`src/rtl/spi_pkg.sv`:
```
// Shared constants for the SPI command controller: FSM encoding and command fields.
package spi_pkg;

  typedef enum logic [1:0] {
    ST_IDLE  = 2'd0,
    ST_CMD   = 2'd1,
    ST_WRITE = 2'd2,
    ST_READ  = 2'd3
  } state_t;

  // Bit of the command byte that selects write (1) or read (0)
  localparam int          CMD_WR_BIT    = 7;
  // Byte shifted out on MISO while the command byte is being received
  localparam logic [7:0]  STATUS_MARKER = 8'hA5;

endpackage

```
`src/rtl/spi_regbank.sv`:
```
// Register bank: synchronous write, combinational SPI read port, registered local read port.
module spi_regbank
  import spi_pkg::*;
#(
  parameter int DATA_WIDTH = 8,
  parameter int ADDR_WIDTH = 3
) (
  input  logic                  clk,
  input  logic                  i_rst,
  input  logic                  i_we,
  input  logic [ADDR_WIDTH-1:0] i_waddr,
  input  logic [DATA_WIDTH-1:0] i_wdata,
  input  logic [ADDR_WIDTH-1:0] i_spi_raddr,
  output logic [DATA_WIDTH-1:0] o_spi_rdata,
  input  logic [ADDR_WIDTH-1:0] i_loc_raddr,
  output logic [DATA_WIDTH-1:0] o_loc_rdata
);

  localparam int DEPTH = 1 << ADDR_WIDTH;

  logic [DEPTH-1:0][DATA_WIDTH-1:0] r_mem;
  logic [DATA_WIDTH-1:0]            r_loc_rdata;

  // Storage array, cleared by reset, written by the SPI path
  always_ff @(posedge clk) begin
    if (!i_rst) begin
      r_mem <= '0;
    end else if (i_we) begin
      r_mem[i_waddr] <= i_wdata;
    end
  end

  // Local readback samples the pre-write contents, so a same-cycle write shows up one cycle later
  always_ff @(posedge clk) begin
    if (!i_rst) begin
      r_loc_rdata <= '0;
    end else begin
      r_loc_rdata <= r_mem[i_loc_raddr];
    end
  end

  assign o_spi_rdata = r_mem[i_spi_raddr];
  assign o_loc_rdata = r_loc_rdata;

endmodule

```
`src/rtl/spi_cmd_ctrl.sv`:
```
// SPI command controller: decodes command/data bytes of each CS frame into bank
// writes or MISO preloads. All outputs are registered; each response lands one
// cycle after the event that triggers it.
module spi_cmd_ctrl
  import spi_pkg::*;
#(
  parameter int DATA_WIDTH = 8,
  parameter int ADDR_WIDTH = 3
) (
  input  logic                  clk,
  input  logic                  i_rst,
  input  logic                  i_cs_n,
  input  logic                  i_rx_valid,
  input  logic [DATA_WIDTH-1:0] i_rx_data,
  output logic                  o_tx_load,
  output logic [DATA_WIDTH-1:0] o_tx_data,
  input  logic [ADDR_WIDTH-1:0] i_reg_addr,
  output logic [DATA_WIDTH-1:0] o_reg_rdata,
  output logic                  o_frame_done,
  output logic                  o_wr_strobe
);

  state_t                r_state, w_state_nx;
  logic [ADDR_WIDTH-1:0] r_ptr, w_ptr_nx;
  // Previous CS level; resets low so a frame still active across reset is not re-entered
  logic                  r_cs_q;
  logic                  r_tx_load, w_tx_load_nx;
  logic [DATA_WIDTH-1:0] r_tx_data, w_tx_data_nx;
  logic                  r_frame_done, w_frame_done_nx;
  logic                  r_wr_strobe;
  logic                  w_we;
  logic [ADDR_WIDTH-1:0] w_cmd_addr;
  logic [ADDR_WIDTH-1:0] w_spi_raddr;
  logic [DATA_WIDTH-1:0] w_spi_rdata;

  assign w_cmd_addr = i_rx_data[ADDR_WIDTH-1:0];

  // State register
  always_ff @(posedge clk) begin
    if (!i_rst) begin
      r_state <= ST_IDLE;
    end else begin
      r_state <= w_state_nx;
    end
  end

  // Next-state, pointer, bank write and next values of the registered outputs
  always_comb begin
    w_state_nx      = r_state;
    w_ptr_nx        = r_ptr;
    w_tx_load_nx    = 1'b0;
    w_tx_data_nx    = r_tx_data;
    w_frame_done_nx = 1'b0;
    w_we            = 1'b0;
    w_spi_raddr     = r_ptr;
    if (r_state == ST_IDLE) begin
      // Only a genuine high-to-low CS edge opens a frame; rx_valid is ignored here
      if (r_cs_q && !i_cs_n) begin
        w_state_nx   = ST_CMD;
        w_tx_load_nx = 1'b1;
        w_tx_data_nx = STATUS_MARKER;
      end
    end else if (i_cs_n) begin
      // Frame end beats a coincident rx_valid: the byte is dropped
      w_state_nx      = ST_IDLE;
      w_frame_done_nx = 1'b1;
    end else if (i_rx_valid) begin
      case (r_state)
        ST_CMD: begin
          if (i_rx_data[CMD_WR_BIT]) begin
            w_state_nx = ST_WRITE;
            w_ptr_nx   = w_cmd_addr;
          end else begin
            // Read the start address directly so the first byte loads without an extra cycle
            w_state_nx   = ST_READ;
            w_spi_raddr  = w_cmd_addr;
            w_tx_load_nx = 1'b1;
            w_tx_data_nx = w_spi_rdata;
            w_ptr_nx     = w_cmd_addr + ADDR_WIDTH'(1);
          end
        end
        ST_WRITE: begin
          w_we     = 1'b1;
          w_ptr_nx = r_ptr + ADDR_WIDTH'(1);
        end
        ST_READ: begin
          w_tx_load_nx = 1'b1;
          w_tx_data_nx = w_spi_rdata;
          w_ptr_nx     = r_ptr + ADDR_WIDTH'(1);
        end
        default: begin
          w_state_nx = ST_IDLE;
        end
      endcase
    end
  end

  // Pointer, CS history and registered strobes/data
  always_ff @(posedge clk) begin
    if (!i_rst) begin
      r_ptr        <= '0;
      r_cs_q       <= 1'b0;
      r_tx_load    <= 1'b0;
      r_tx_data    <= '0;
      r_frame_done <= 1'b0;
      r_wr_strobe  <= 1'b0;
    end else begin
      r_ptr        <= w_ptr_nx;
      r_cs_q       <= i_cs_n;
      r_tx_load    <= w_tx_load_nx;
      r_tx_data    <= w_tx_data_nx;
      r_frame_done <= w_frame_done_nx;
      r_wr_strobe  <= w_we;
    end
  end

  spi_regbank #(
    .DATA_WIDTH (DATA_WIDTH),
    .ADDR_WIDTH (ADDR_WIDTH)
  ) u_regbank (
    .clk         (clk),
    .i_rst       (i_rst),
    .i_we        (w_we),
    .i_waddr     (r_ptr),
    .i_wdata     (i_rx_data),
    .i_spi_raddr (w_spi_raddr),
    .o_spi_rdata (w_spi_rdata),
    .i_loc_raddr (i_reg_addr),
    .o_loc_rdata (o_reg_rdata)
  );

  assign o_tx_load    = r_tx_load;
  assign o_tx_data    = r_tx_data;
  assign o_frame_done = r_frame_done;
  assign o_wr_strobe  = r_wr_strobe;

endmodule

```
`config.mk`:
```
export PLATFORM = asap7
export DESIGN_NAME = spi_cmd_ctrl
export DESIGN_NICKNAME = d
export VERILOG_FILES = /design/src/rtl/spi_pkg.sv /design/src/rtl/spi_regbank.sv /design/src/rtl/spi_cmd_ctrl.sv
export SDC_FILE = /design/constraint.sdc
export NUM_CORES = 1
export LEC_CHECK = 0
export ABC_AREA = 1
export BUFFER_PORTS_ARGS = -buffer_cell BUFx2_ASAP7_75t_R
export CAP_MARGIN = 20
export CORE_ASPECT_RATIO = 1.25
export CORE_UTILIZATION = 66
export CORNER = WC
export CTS_CLUSTER_SIZE = 28
export DETAILED_ROUTE_END_ITERATION = 7
export PLACE_DENSITY = 0.87
export REMOVE_ABC_BUFFERS = 1
export SKIP_LAST_GASP = 1
export SYNTH_ARGS = -nofsm -noshare
export SYNTH_HDL_FRONTEND = slang
export SYNTH_SLANG_ARGS = --single-unit
```
`constraint.sdc`:
```
# times in ps, capacitances in fF
create_clock -name clk -period 1444 [get_ports clk]
set_clock_uncertainty 5 [all_clocks]
set_input_delay 288.8 -clock clk [delete_from_list [all_inputs] [get_ports clk]]
set_output_delay 288.8 -clock clk [all_outputs]
set_load 3 [all_outputs]
```
; Word-level counts from Yosys, hierarchy flattened
; Cells that the tools add are included.
[totals]
out_inout_bits = 19
regBits = 89
input_bits = 15
[op_classes]
n_bitwise = 3
n_addsub = 2
n_mux = 37
order_cmp = 4
eq_ne = 7
n_reduce_logical = 13
[op_table]
columns = op, n
row1 = 64-bit bitwise mux, 1
row2 = 8-bit two-way mux, 8
row3 = 8-bit binary-select mux with 3-bit select, 2
row4 = 8-bit demux with 3-bit select, 1
row5 = 3-bit two-way mux, 6
row6 = 8-bit one-hot mux with 2 select lines, 1
row7 = "3-bit by 4-bit < comparator with 1-bit output, second input constant", 3
row8 = 1-bit two-way mux, 11
row9 = 2-bit two-way mux, 4
row10 = "3-bit by 1-bit adder with 3-bit output, second input constant", 2
row11 = 3-bit one-hot mux with 2 select lines, 1
row12 = 3-bit nonzero test, 2
row13 = 5-bit AND reduction, 1
row14 = "2-bit equality test, second input constant", 2
row15 = "2-bit by 1-bit != test with 1-bit output, second input constant", 2
row16 = 2-bit one-hot mux with 2 select lines, 1
row17 = 4-bit AND reduction, 1
row18 = 2-bit nonzero test, 2
row19 = 2-bit OR reduction, 2
row20 = "3-bit by 1-bit greater-or-equal comparator with 1-bit output, second input constant", 1
row21 = "3-bit by 1-bit != test with 1-bit output, second input constant", 1
row22 = "3-bit != test, second input constant", 1
row23 = 1-bit NOT, 3
row24 = 3-bit AND reduction, 1
row25 = other kinds (5), 6

; Logic depth before layout (Yosys ltp)
; Gate-level depths: netlist of run 1.
[depth]
ltp_word = 12
mapped_depth = 11
ltp_nobuf = 11

; Modules after synthesis
; Synthesis of run 1 repeated with hierarchy kept, for this count alone.
[hier_totals]
cells_unflattened = 683
area_unflattened_um2 = 83.879
[modules_own_cells]
columns = mod, instances, cells_each, area_per_inst_um2
row1 = spi_regbank, 1, 560, 68.861
row2 = spi_cmd_ctrl, 1, 123, 15.017

; Worst setup path before layout of run 1
; OpenSTA, ideal clock, no wires.
[synth_path]
path_type = input to register
from = input port i_rx_valid
to = register r_tx_data[2], in the netlist o_tx_data[2]
n_path_buf = 2
setup_slack_ps = 804.2
t_arrival_ps = 604.8
cell_stages = 10
setup_ps = 30.0
t_required_ps = 1409.0
cell_sequence = INVx1 NOR2x2 AO21x1 BUFx6f NAND2x2 BUFx12f NOR2x2 AOI211x1 OAI21x1 AOI21x1
[synth_via]
elab_chain_len = 10
[synth_rtl]
columns = element, line_no
row1 = "start, declared", spi_cmd_ctrl.sv:13  ; input logic i_rx_valid,
row2 = 3-bit two-way mux, spi_cmd_ctrl.sv:67  ; end else if (i_rx_valid) begin
row3 = 3-bit two-way mux, spi_cmd_ctrl.sv:63  ; end else if (i_cs_n) begin
row4 = 3-bit two-way mux, spi_cmd_ctrl.sv:56  ; if (r_state == ST_IDLE) begin
row5 = 8-bit binary-select mux with 3-bit select, spi_regbank.sv:42  ; assign o_spi_rdata = r_mem[i_spi_raddr];
row6 = 8-bit two-way mux (not written as such), spi_regbank.sv:42
row7 = 8-bit two-way mux, spi_cmd_ctrl.sv:70  ; if (i_rx_data[CMD_WR_BIT]) begin
row8 = 8-bit one-hot mux with 2 select lines, spi_cmd_ctrl.sv:68  ; case (r_state)
row9 = 8-bit two-way mux, spi_cmd_ctrl.sv:67
row10 = 8-bit two-way mux, spi_cmd_ctrl.sv:63
row11 = 8-bit two-way mux, spi_cmd_ctrl.sv:56
row12 = "end signal, assigned", spi_cmd_ctrl.sv:111  ; r_tx_data <= w_tx_data_nx;
row13 = "end, declared", spi_cmd_ctrl.sv:28  ; logic [DATA_WIDTH-1:0] r_tx_data, w_tx_data_nx;
; Parallel ways exist; a longest one is shown, timed or not. The select of a mux whose other input is x is not followed.
; A chain may end at the register's enable or synchronous reset.

; Final worst setup path of run 1
[layout_path]
from = input port i_rx_data[7]
to = register r_tx_data[1], in the netlist o_tx_data[1]
[layout_via]
elab_chain_len = 12
[layout_rtl]
columns = element, line_no
row1 = "start, declared", spi_cmd_ctrl.sv:14  ; input logic [DATA_WIDTH-1:0] i_rx_data,
row2 = 3-bit two-way mux, spi_cmd_ctrl.sv:70
row3 = 3-bit two-way mux, spi_cmd_ctrl.sv:68
row4 = 3-bit two-way mux, spi_cmd_ctrl.sv:67
row5 = 3-bit two-way mux, spi_cmd_ctrl.sv:63
row6 = 3-bit two-way mux, spi_cmd_ctrl.sv:56
row7 = 8-bit binary-select mux with 3-bit select, spi_regbank.sv:42
row8 = 8-bit two-way mux (not written as such), spi_regbank.sv:42
row9 = 8-bit two-way mux, spi_cmd_ctrl.sv:70
row10 = 8-bit one-hot mux with 2 select lines, spi_cmd_ctrl.sv:68
row11 = 8-bit two-way mux, spi_cmd_ctrl.sv:67
row12 = 8-bit two-way mux, spi_cmd_ctrl.sv:63
row13 = 8-bit two-way mux, spi_cmd_ctrl.sv:56
; Parallel ways exist; a longest one is shown, timed or not. The select of a mux whose other input is x is not followed.

==> results.toml, run 1 <==
[synth]
syn-cell-area_um2 = 82.0
synthArstFlopShare = 0
synthTopCellsByArea = "DFFHQNx1, AO21x1, OA211x2"
ys_ff_latch = 89
synth.distinct_cells = 29
syn-instance-count = 706
yosysWarnings = 1
ys_seq_area_frac = 0.316
synth_top_area_frac = 0.316
yosysMostFrequentCell = "INVx1"
avgSynthCellArea_um2 = 0.116
yosys.area.top_type = "DFFHQNx1"
ys.flop_type = "DFFHQNx1"
synth.top_cells.by_count = "INVx1, AO21x1, DFFHQNx1"

[worst_setup_path]
cpMostUsedCell = "NAND2x1"
crit_chain = "BUFx2 > INVx1 > NAND3x1 > NOR2x1 > NAND2x1 > NAND2x1 > NAND2x1 > AOI21x1 > AOI21x1 > NAND2x1 > AOI21x1"
cp_max_fo = 13
crit_start = "i_rx_data[7]"
crit_end = "o_tx_data[1]"
cp.arrival_ps = 845
critPathTopFamily = "simple AND/OR/NAND/NOR gates"
critPathMaxStageDelay_ps = 108
slowest_stage = "NAND2x1"
worstSetupEndpointType = "flip-flop"
cp.required_ps = 1506
r2r_end = "o_tx_data[5]"
reg2reg_depth = 9
path_depth = 11
r2r-start = "r_state[0]"
startpoint_type = "input pin"
worst-r2r-setup-slack_ps = 784
path_class = "input pin to flip-flop"
critPathBufInv = 2

[grt]
m3_usage = 0.226
grt_util_m4 = 0.0201
grt-ovfl-total = 0
m2_usage = 0.231
grt_pass1_vias = 4972
gr-usage-all-layers = 0.104
top_usage_layer = "M2"
grt_max_degree = 37
grt_pass1_wl_um = 2380

[drt]
route.detailed.drc = 0
routedWlPerCell_um = 1.99
drt-pass1-iter-count = 4
drt.antenna.violating_nets = 0
drt_iter0_drc = 157
wl_um = 1480
vias_per_cell = 7.35
vias = 5459

[cts]
clock_latency_ps = 95
cts_buffers = 9
cts_sinks = 89
hold_buffers = 0
cts.clk_slew.worst_paths_ps = 39
cts-root-buf = "BUFx4"
cts_buffer_depth = 2
h-tree-depth = 3
cts_setup_buffers = 0
cts_resized = 0
tritoncts = "built"

[timing]
slew_violations = 0
fin_crit_sh = 0.542
setup_violations = 0
rsz0062_at_grt = "no"
slew_headroom = 0.251
tightest_slew_ps = 240
clock.fmax_mhz = 1280
hold_viol_final = 0
final.min_clock_period_ps = 783
setup_tns_ps = 0

[cells_and_area]
area_growth_pct = -2.26
n_antenna_cell = 0
drive_gt1_frac = 0.231
nets = 664
fin_cells = 743

[power]
power.static_leakage_uw = 0.995
finalPower_uw = 107
power.density_nw_per_um2 = 1340
max-vdd-ir-drop_mv = 0.565

[placed_design]
portBuffers = 33
placedCellCount = 728
post-dp-hpwl_um = 1060
gp_congestion = 0.604

[die]
die_width_um = 12.0
die-area_um2 = 173
num_rows = 45
die_y_um = 14.5
initial_core_util = 0.679
core-area_um2 = 121
pin_count = 34

[min_path]
hold_class = "flip-flop to flip-flop"

[run]
maxCapViolCount = 0

[status]
status = "completed"
[worst min-delay path by stage]
stage | startpoint | endpoint | slack, ps | cells after the start
5_1_grt | o_tx_data[0] | o_tx_data[0] | 104 | 2
3_3_place_gp | o_tx_data[2] | o_tx_data[2] | 97 | 2
6_report | o_tx_data[6] | o_tx_data[6] | 98 | 3
4_1_cts | o_tx_data[6] | o_tx_data[6] | 99 | 3
2_1_floorplan | o_tx_data[0] | o_tx_data[0] | 91 | 2
3_5_place_dp | o_tx_data[6] | o_tx_data[6] | 98 | 3
[flip-flops by register name, summed over array words and instances (netlist names)]
signal / cells
o_tx_data: 8
r_ptr: 3
o_frame_done: 1
o_tx_load: 1
u_regbank.r_mem: 64
o_wr_strobe: 1
u_regbank.o_loc_rdata: 8
r_cs_q: 1
r_state: 2
[per-stage QoR]
stage	instance area [um^2]	setup WS, ps	hold WS, ps	util
2_1_floorplan	72.8	636	90.7	-
3_3_place_gp	78.3	600	97.4	0.649
3_5_place_dp	78.3	576	97.7	0.649
4_1_cts	80.2	675	98.7	0.664
5_1_grt	80.2	655	104	0.664
6_report	80.2	661	98.0	0.664
[cell usage in the layout, fill, tap and decap left out]
cell type	n
BUFx24	1
AOI21x1	59
NOR2x1	17
AND2x2	8
AND3x1	9
DFFHQNx1	89
AOI221x1	2
BUFx4	9
AND2x4	1
OA211x2	66
BUFx10	1
AOI211x1	8
NAND3x1	9
NAND2x1	87
OR4x1	1
OAI21x1	27
INVx6	1
BUFx2	43
OA21x2	6
INVx8	1
INVx2	6
NAND2x2	2
NOR3x2	1
NOR2x2	3
INVx1	100
INVx3	1
XOR2x2	1
AO21x1	94
[layer usage]
| layer | routed length (um) | share of wire |
|---|---|---|
| M6 | 0 | 0 |
| M5 | 31 | 0.021 |
| M2 | 517 | 0.35 |
| M3 | 772 | 0.52 |
| M4 | 156 | 0.11 |
| M7 | 0 | 0 |
[report_power, final]
part	leakage (uW)	switching, uW	internal (uW)
sequential	0.225	0.381	57.8
combinational	0.737	7.28	3.99
clock	0.0329	18.6	18.3
total	0.995	26.3	80.1
[layout make-up]
class,instances,area (um^2)
multi-input cells,401,41.8
clock inverters,1,0.0729
fillers,633,40.6
flip-flops and latches,89,26.0
well taps,90,2.62
clock buffers,14,1.78
repair buffers,40,2.92
inverters,108,4.99
[cells by family (layout without fill, tap and decap cells)]
family | after synthesis | in the layout | share of synthesized area
xor+xnor | 1 | 1 | 0.00196
compound gates | 262 | 262 | 0.346
simple gates | 138 | 138 | 0.162
buf+inv | 216 | 163 | 0.174
flops | 89 | 89 | 0.316
[tightest hold or removal path: cells and delay by family (launching register included)]
| kind | cells | cell delay [ps] |
|---|---|---|
| DFF | 1 | 76 |
| buffers and inverters | 1 | 17 |
| AOI/OAI and AO/OA | 1 | 15 |
| and+or+nand+nor | 1 | 20 |
No activity file was read; power rests on OpenSTA's default activity.
==> run 2, diff against run 1 <==
--- a/config.mk
+++ b/config.mk
@@ -9,11 +9,11 @@
 export BUFFER_PORTS_ARGS = -buffer_cell BUFx2_ASAP7_75t_R
 export CAP_MARGIN = 20
 export CORE_ASPECT_RATIO = 1.25
-export CORE_UTILIZATION = 66
+export CORE_UTILIZATION = 56
 export CORNER = WC
 export CTS_CLUSTER_SIZE = 28
 export DETAILED_ROUTE_END_ITERATION = 7
-export PLACE_DENSITY = 0.87
+export PLACE_DENSITY = 0.79
 export REMOVE_ABC_BUFFERS = 1
 export SKIP_LAST_GASP = 1
 export SYNTH_ARGS = -nofsm -noshare
==> constraint.sdc (replaced) <==
# times in ps, capacitances in fF
create_clock -name clk -period 670 [get_ports clk]
set_clock_uncertainty 5 [all_clocks]
set_input_delay 134 -clock clk [delete_from_list [all_inputs] [get_ports clk]]
set_output_delay 134 -clock clk [all_outputs]
set_load 3 [all_outputs]
==> run 2 against run 1 <==
Compared with the run above:
- die area rose by 15%
- worst hold slack got worse by 20 ps
- critical path depth fell by 2
- global-route usage fell by 0.54 points
==> results.toml, run 2 (synthesis gave the netlist of run 1 again) <==
[die]
num_rows = 49
die_y_um = 15.5
pin_count = 34
die-area_um2 = 199
initial_core_util = 0.577
core-area_um2 = 142
die_width_um = 12.8

[drt]
route.detailed.drc = 0
vias_per_cell = 7.26
routedWlPerCell_um = 2.09
vias = 5521
drt.antenna.violating_nets = 0
wl_um = 1590
drt_iter0_drc = 142
drt-pass1-iter-count = 4

[power]
max-vdd-ir-drop_mv = 1.40
power.static_leakage_uw = 1.00
power.density_nw_per_um2 = 2710

[worst_setup_path]
startpoint_type = "flip-flop"
worstSetupEndpointType = "flip-flop"
r2r_end = "o_tx_data[0]"
worst-r2r-setup-slack_ps = 110
reg2reg_depth = 9
r2r-start = "r_state[1]"
cp_max_fo = 15
path_class = "flip-flop to flip-flop"
cp.required_ps = 739
cp.arrival_ps = 629

[cts]
cts_sinks = 89
tritoncts = "built"
hold_buffers = 0
h-tree-depth = 3
clock_latency_ps = 96
cts.clk_slew.worst_paths_ps = 40
cts_buffer_depth = 2
cts_setup_buffers = 0
cts_resized = 0
cts-root-buf = "BUFx4"
cts_buffers = 9

[cells_and_area]
final_design_area_no_fill_um2 = 80.7
n_antenna_cell = 0
final_cell_mix = "INVx1, AO21x1, DFFHQNx1, NAND2x1, OA211x2"
nets = 673
final_common_cell = "INVx1"
fin_cells = 760
drive_gt1_frac = 0.242
area_growth_pct = -1.56
fillers = 765
largest_reg_flops = 64
top_register = "u_regbank.r_mem"

[min_path]
min_from = "i_cs_n"
hold_class = "input pin to flip-flop"
holdPathStages = 2
min_to = "r_cs_q"

[timing]
rsz0062_at_grt = "no"
final.min_clock_period_ps = 560
fin_crit_sh = 0.836
tightest_slew_ps = 240
setup_violations = 0
hold_viol_final = 0
setup_tns_ps = 0
slew_headroom = 0.250
clock.fmax_mhz = 1790
slew_violations = 0

[placed_design]
post-dp-hpwl_um = 1130
portBuffers = 33
gp_congestion = 0.557
dpl_cell_area_um2 = 79.2
placedCellCount = 745

[grt]
grt_pass1_vias = 5173
grt_pass1_wl_um = 2540
gr-usage-all-layers = 0.0990
grt_max_degree = 70
grt-ovfl-total = 0

[run]
maxCapViolCount = 0

[status]
status = "completed"
[run 2: final cells by class]
type                            instances  area, um^2  area share
Clock inverter                          2       0.146     0.00181
Multi-Input combinational cell        401        41.8       0.518
Clock buffer                           13        1.34      0.0166
Sequential cell                        89        26.0       0.321
Timing Repair Buffer                   49        3.62      0.0448
Inverter                              108        4.99      0.0618
Tap cell                               98        2.86      0.0354
[run 2: metal layers]
layer,global-route usage,wire length (um)
M7,0,0
M6,0,0
M5,0.0306,47
M4,0.0208,150
M3,0.206,823
M2,0.222,569
[run 2: power breakdown]
part           switching, uW  internal, uW  leakage [uW]  total [uW]
Clock                   40.5          27.4        0.0236        67.9
Sequential             0.807           125         0.225         126
Combinational           15.9          8.77         0.755        25.5
[run 2: through the flow]
stage | power, uW | util | hold WS (ps) | worst slack (ps)
2_1_floorplan | 148 | - | 90.7 | 16.9
3_3_place_gp | 156 | 0.557 | 97.2 | 91.1
3_5_place_dp | 156 | 0.557 | 97.3 | 77.2
4_1_cts | 219 | 0.568 | 76.2 | 112
5_1_grt | 224 | 0.568 | 73.2 | 87.9
6_report | 219 | 0.568 | 77.9 | 110
[run 2: worst max-delay path: stages (launching register included)]
cell      delay, ps
DFFHQNx1        124
INVx6            35
NOR3x2           31
AO21x1           77
NAND2x2          75
BUFx3            80
NOR2x1           31
AOI211x1         30
OAI21x1          23
AOI21x1          21
[run 2: how the worst max path moves through the flow]
stage	slack (ps)	to	cells after the start	start
2_1_floorplan	17	o_tx_data[1]	9	i_rx_data[7]
3_3_place_gp	91	o_tx_data[0]	10	i_rx_valid
3_5_place_dp	77	o_tx_data[0]	10	i_rx_valid
4_1_cts	112	o_tx_data[0]	9	r_state[1]
5_1_grt	88	o_tx_data[0]	9	r_state[1]
6_report	110	o_tx_data[0]	9	r_state[1]
==> run 3, diff against run 2 <==
==> constraint.sdc (replaced) <==
# times in ps, capacitances in fF
create_clock -name clk -period 503 [get_ports clk]
set_clock_uncertainty 5 [all_clocks]
set_input_delay 100.6 -clock clk [delete_from_list [all_inputs] [get_ports clk]]
set_output_delay 100.6 -clock clk [all_outputs]
set_load 3 [all_outputs]
==> run 3 against run 2 <==
Compared with the run above:
- clock power up 63%
- global-route usage down 0.31 points
- count of clock-buffer cells in the layout up 1
- first-iteration DRC count up 24%
- combinational power up 35%
- critical path type unchanged
- highest routed layer unchanged
==> results.toml, run 3 (synthesis gave the netlist of run 1 again) <==
[worst_setup_path]
path_class = "flip-flop to flip-flop"
worst-r2r-setup-slack_ps = 16
r2r-start = "r_state[0]"
startpoint_type = "flip-flop"
cp.arrival_ps = 556
crit_start = "r_state[0]"
cp_max_fo = 11
reg2reg_depth = 8
crit_end = "o_tx_data[7]"
cp.required_ps = 572
r2r_end = "o_tx_data[7]"
worstSetupEndpointType = "flip-flop"

[grt]
grt_pass1_wl_um = 2490
grt_max_degree = 44
grt-ovfl-total = 0
gr-usage-all-layers = 0.0959
grt_pass1_vias = 5218

[cts]
h-tree-depth = 3
cts.clk_slew.worst_paths_ps = 38
cts_sinks = 89
tritoncts = "built"
clock_latency_ps = 95
cts_buffer_depth = 2
cts_buffers = 9
cts_setup_buffers = 0
cts-root-buf = "BUFx4"

[power]
max-vdd-ir-drop_mv = 2.17
power.static_leakage_uw = 1.08
power.density_nw_per_um2 = 3770

[timing]
slew_headroom = 0.341
fin_crit_sh = 0.969
hold_viol_final = 0
setup_violations = 0
slew_violations = 0
fin_ws_ps = 15.8
clock.fmax_mhz = 2050
tightest_slew_ps = 211
setup_tns_ps = 0
final.min_clock_period_ps = 487
rsz0062_at_grt = "no"

[drt]
drt_iter0_drc = 176
route.detailed.drc = 0
vias = 5553
routedWlPerCell_um = 2.00
drt-pass1-iter-count = 4
drt.antenna.violating_nets = 0
wl_um = 1550
vias_per_cell = 7.14

[die]
pin_count = 34
die_y_um = 15.5
initial_core_util = 0.577
core-area_um2 = 142
die_width_um = 12.8
num_rows = 49
die-area_um2 = 199

[placed_design]
gp_congestion = 0.572
placedCellCount = 762
post-dp-hpwl_um = 1140
dpl_cell_area_um2 = 81.0
portBuffers = 33
dpl_worst_slack_ps = 4.36

[cells_and_area]
nets = 690
fin_cells = 778
final_cell_mix = "INVx1, AO21x1, DFFHQNx1, NAND2x1, OA211x2"
largest_reg_flops = 64
area_growth_pct = 1.23
final_common_cell = "INVx1"
fillers = 738
final_design_area_no_fill_um2 = 83.0
n_antenna_cell = 0
drive_gt1_frac = 0.263
top_register = "u_regbank.r_mem"

[min_path]
hold_class = "input pin to flip-flop"

[run]
maxCapViolCount = 0

[status]
status = "completed"
run 3: worst min path at each step:
stage                 startpoint           end  slack [ps]  cells after the start
floorplan           o_tx_data[0]  o_tx_data[0]          91                      2
global placement    o_tx_data[0]  o_tx_data[0]          97                      2
detailed placement  o_tx_data[0]  o_tx_data[0]          99                      2
CTS                       i_cs_n        r_cs_q          45                      2
global route              i_cs_n        r_cs_q          43                      2
finish                    i_cs_n        r_cs_q          47                      2
run 3: routing by layer:
metal,vias up,part of all wire,wire [um],global-route usage
M1,2203,-,-,-
M2,2990,0.35,546,0.216
M3,329,0.52,802,0.205
M4,31,0.11,169,0.0180
M5,0,0.022,34,0.0227
M6,0,0,0,0
M7,-,0,0,0
run 3: repair_timing:
item,CTS,global route
hold buffers,0,0
endpoints found under the setup margin,0,4
resized for setup,0,1
run 3: power by group:
part | switching (uW) | internal, uW | total [uW]
Combinational | 21.4 | 12.3 | 34.5
Clock | 56.0 | 55.0 | 111
Sequential | 1.07 | 166 | 167
Total | 78.5 | 233 | 313
run 3: stage by stage:
| stage | util | hold WS, ps | total power (uW) |
|---|---|---|---|
| after floorplan | - | 90.7 | 197 |
| after global placement | 0.570 | 97.3 | 208 |
| after detailed placement | 0.570 | 98.5 | 209 |
| after CTS | 0.584 | 45.1 | 313 |
| after global routing | 0.584 | 43.1 | 319 |
| final | 0.584 | 47.4 | 313 |
run 3: final cells by class:
| class | instances | area (um^2) | area share |
|---|---|---|---|
| Sequential cell | 89 | 26.0 | 0.313 |
| Tap cell | 98 | 2.86 | 0.0344 |
| Inverter | 108 | 4.99 | 0.0601 |
| Timing Repair Buffer | 66 | 5.37 | 0.0646 |
| Clock inverter | 2 | 0.190 | 0.00228 |
| Multi-Input combinational cell | 401 | 41.8 | 0.504 |
| Clock buffer | 14 | 1.82 | 0.0220 |
run 3: critical path, stage by stage, from the launching register on:
cell	delay [ps]
DFFHQNx1	131
NOR3x2	56
AO21x1	54
NAND2x2	45
BUFx3	69
NOR2x1	32
AOI211x1	30
OAI21x1	21
AOI21x1	20
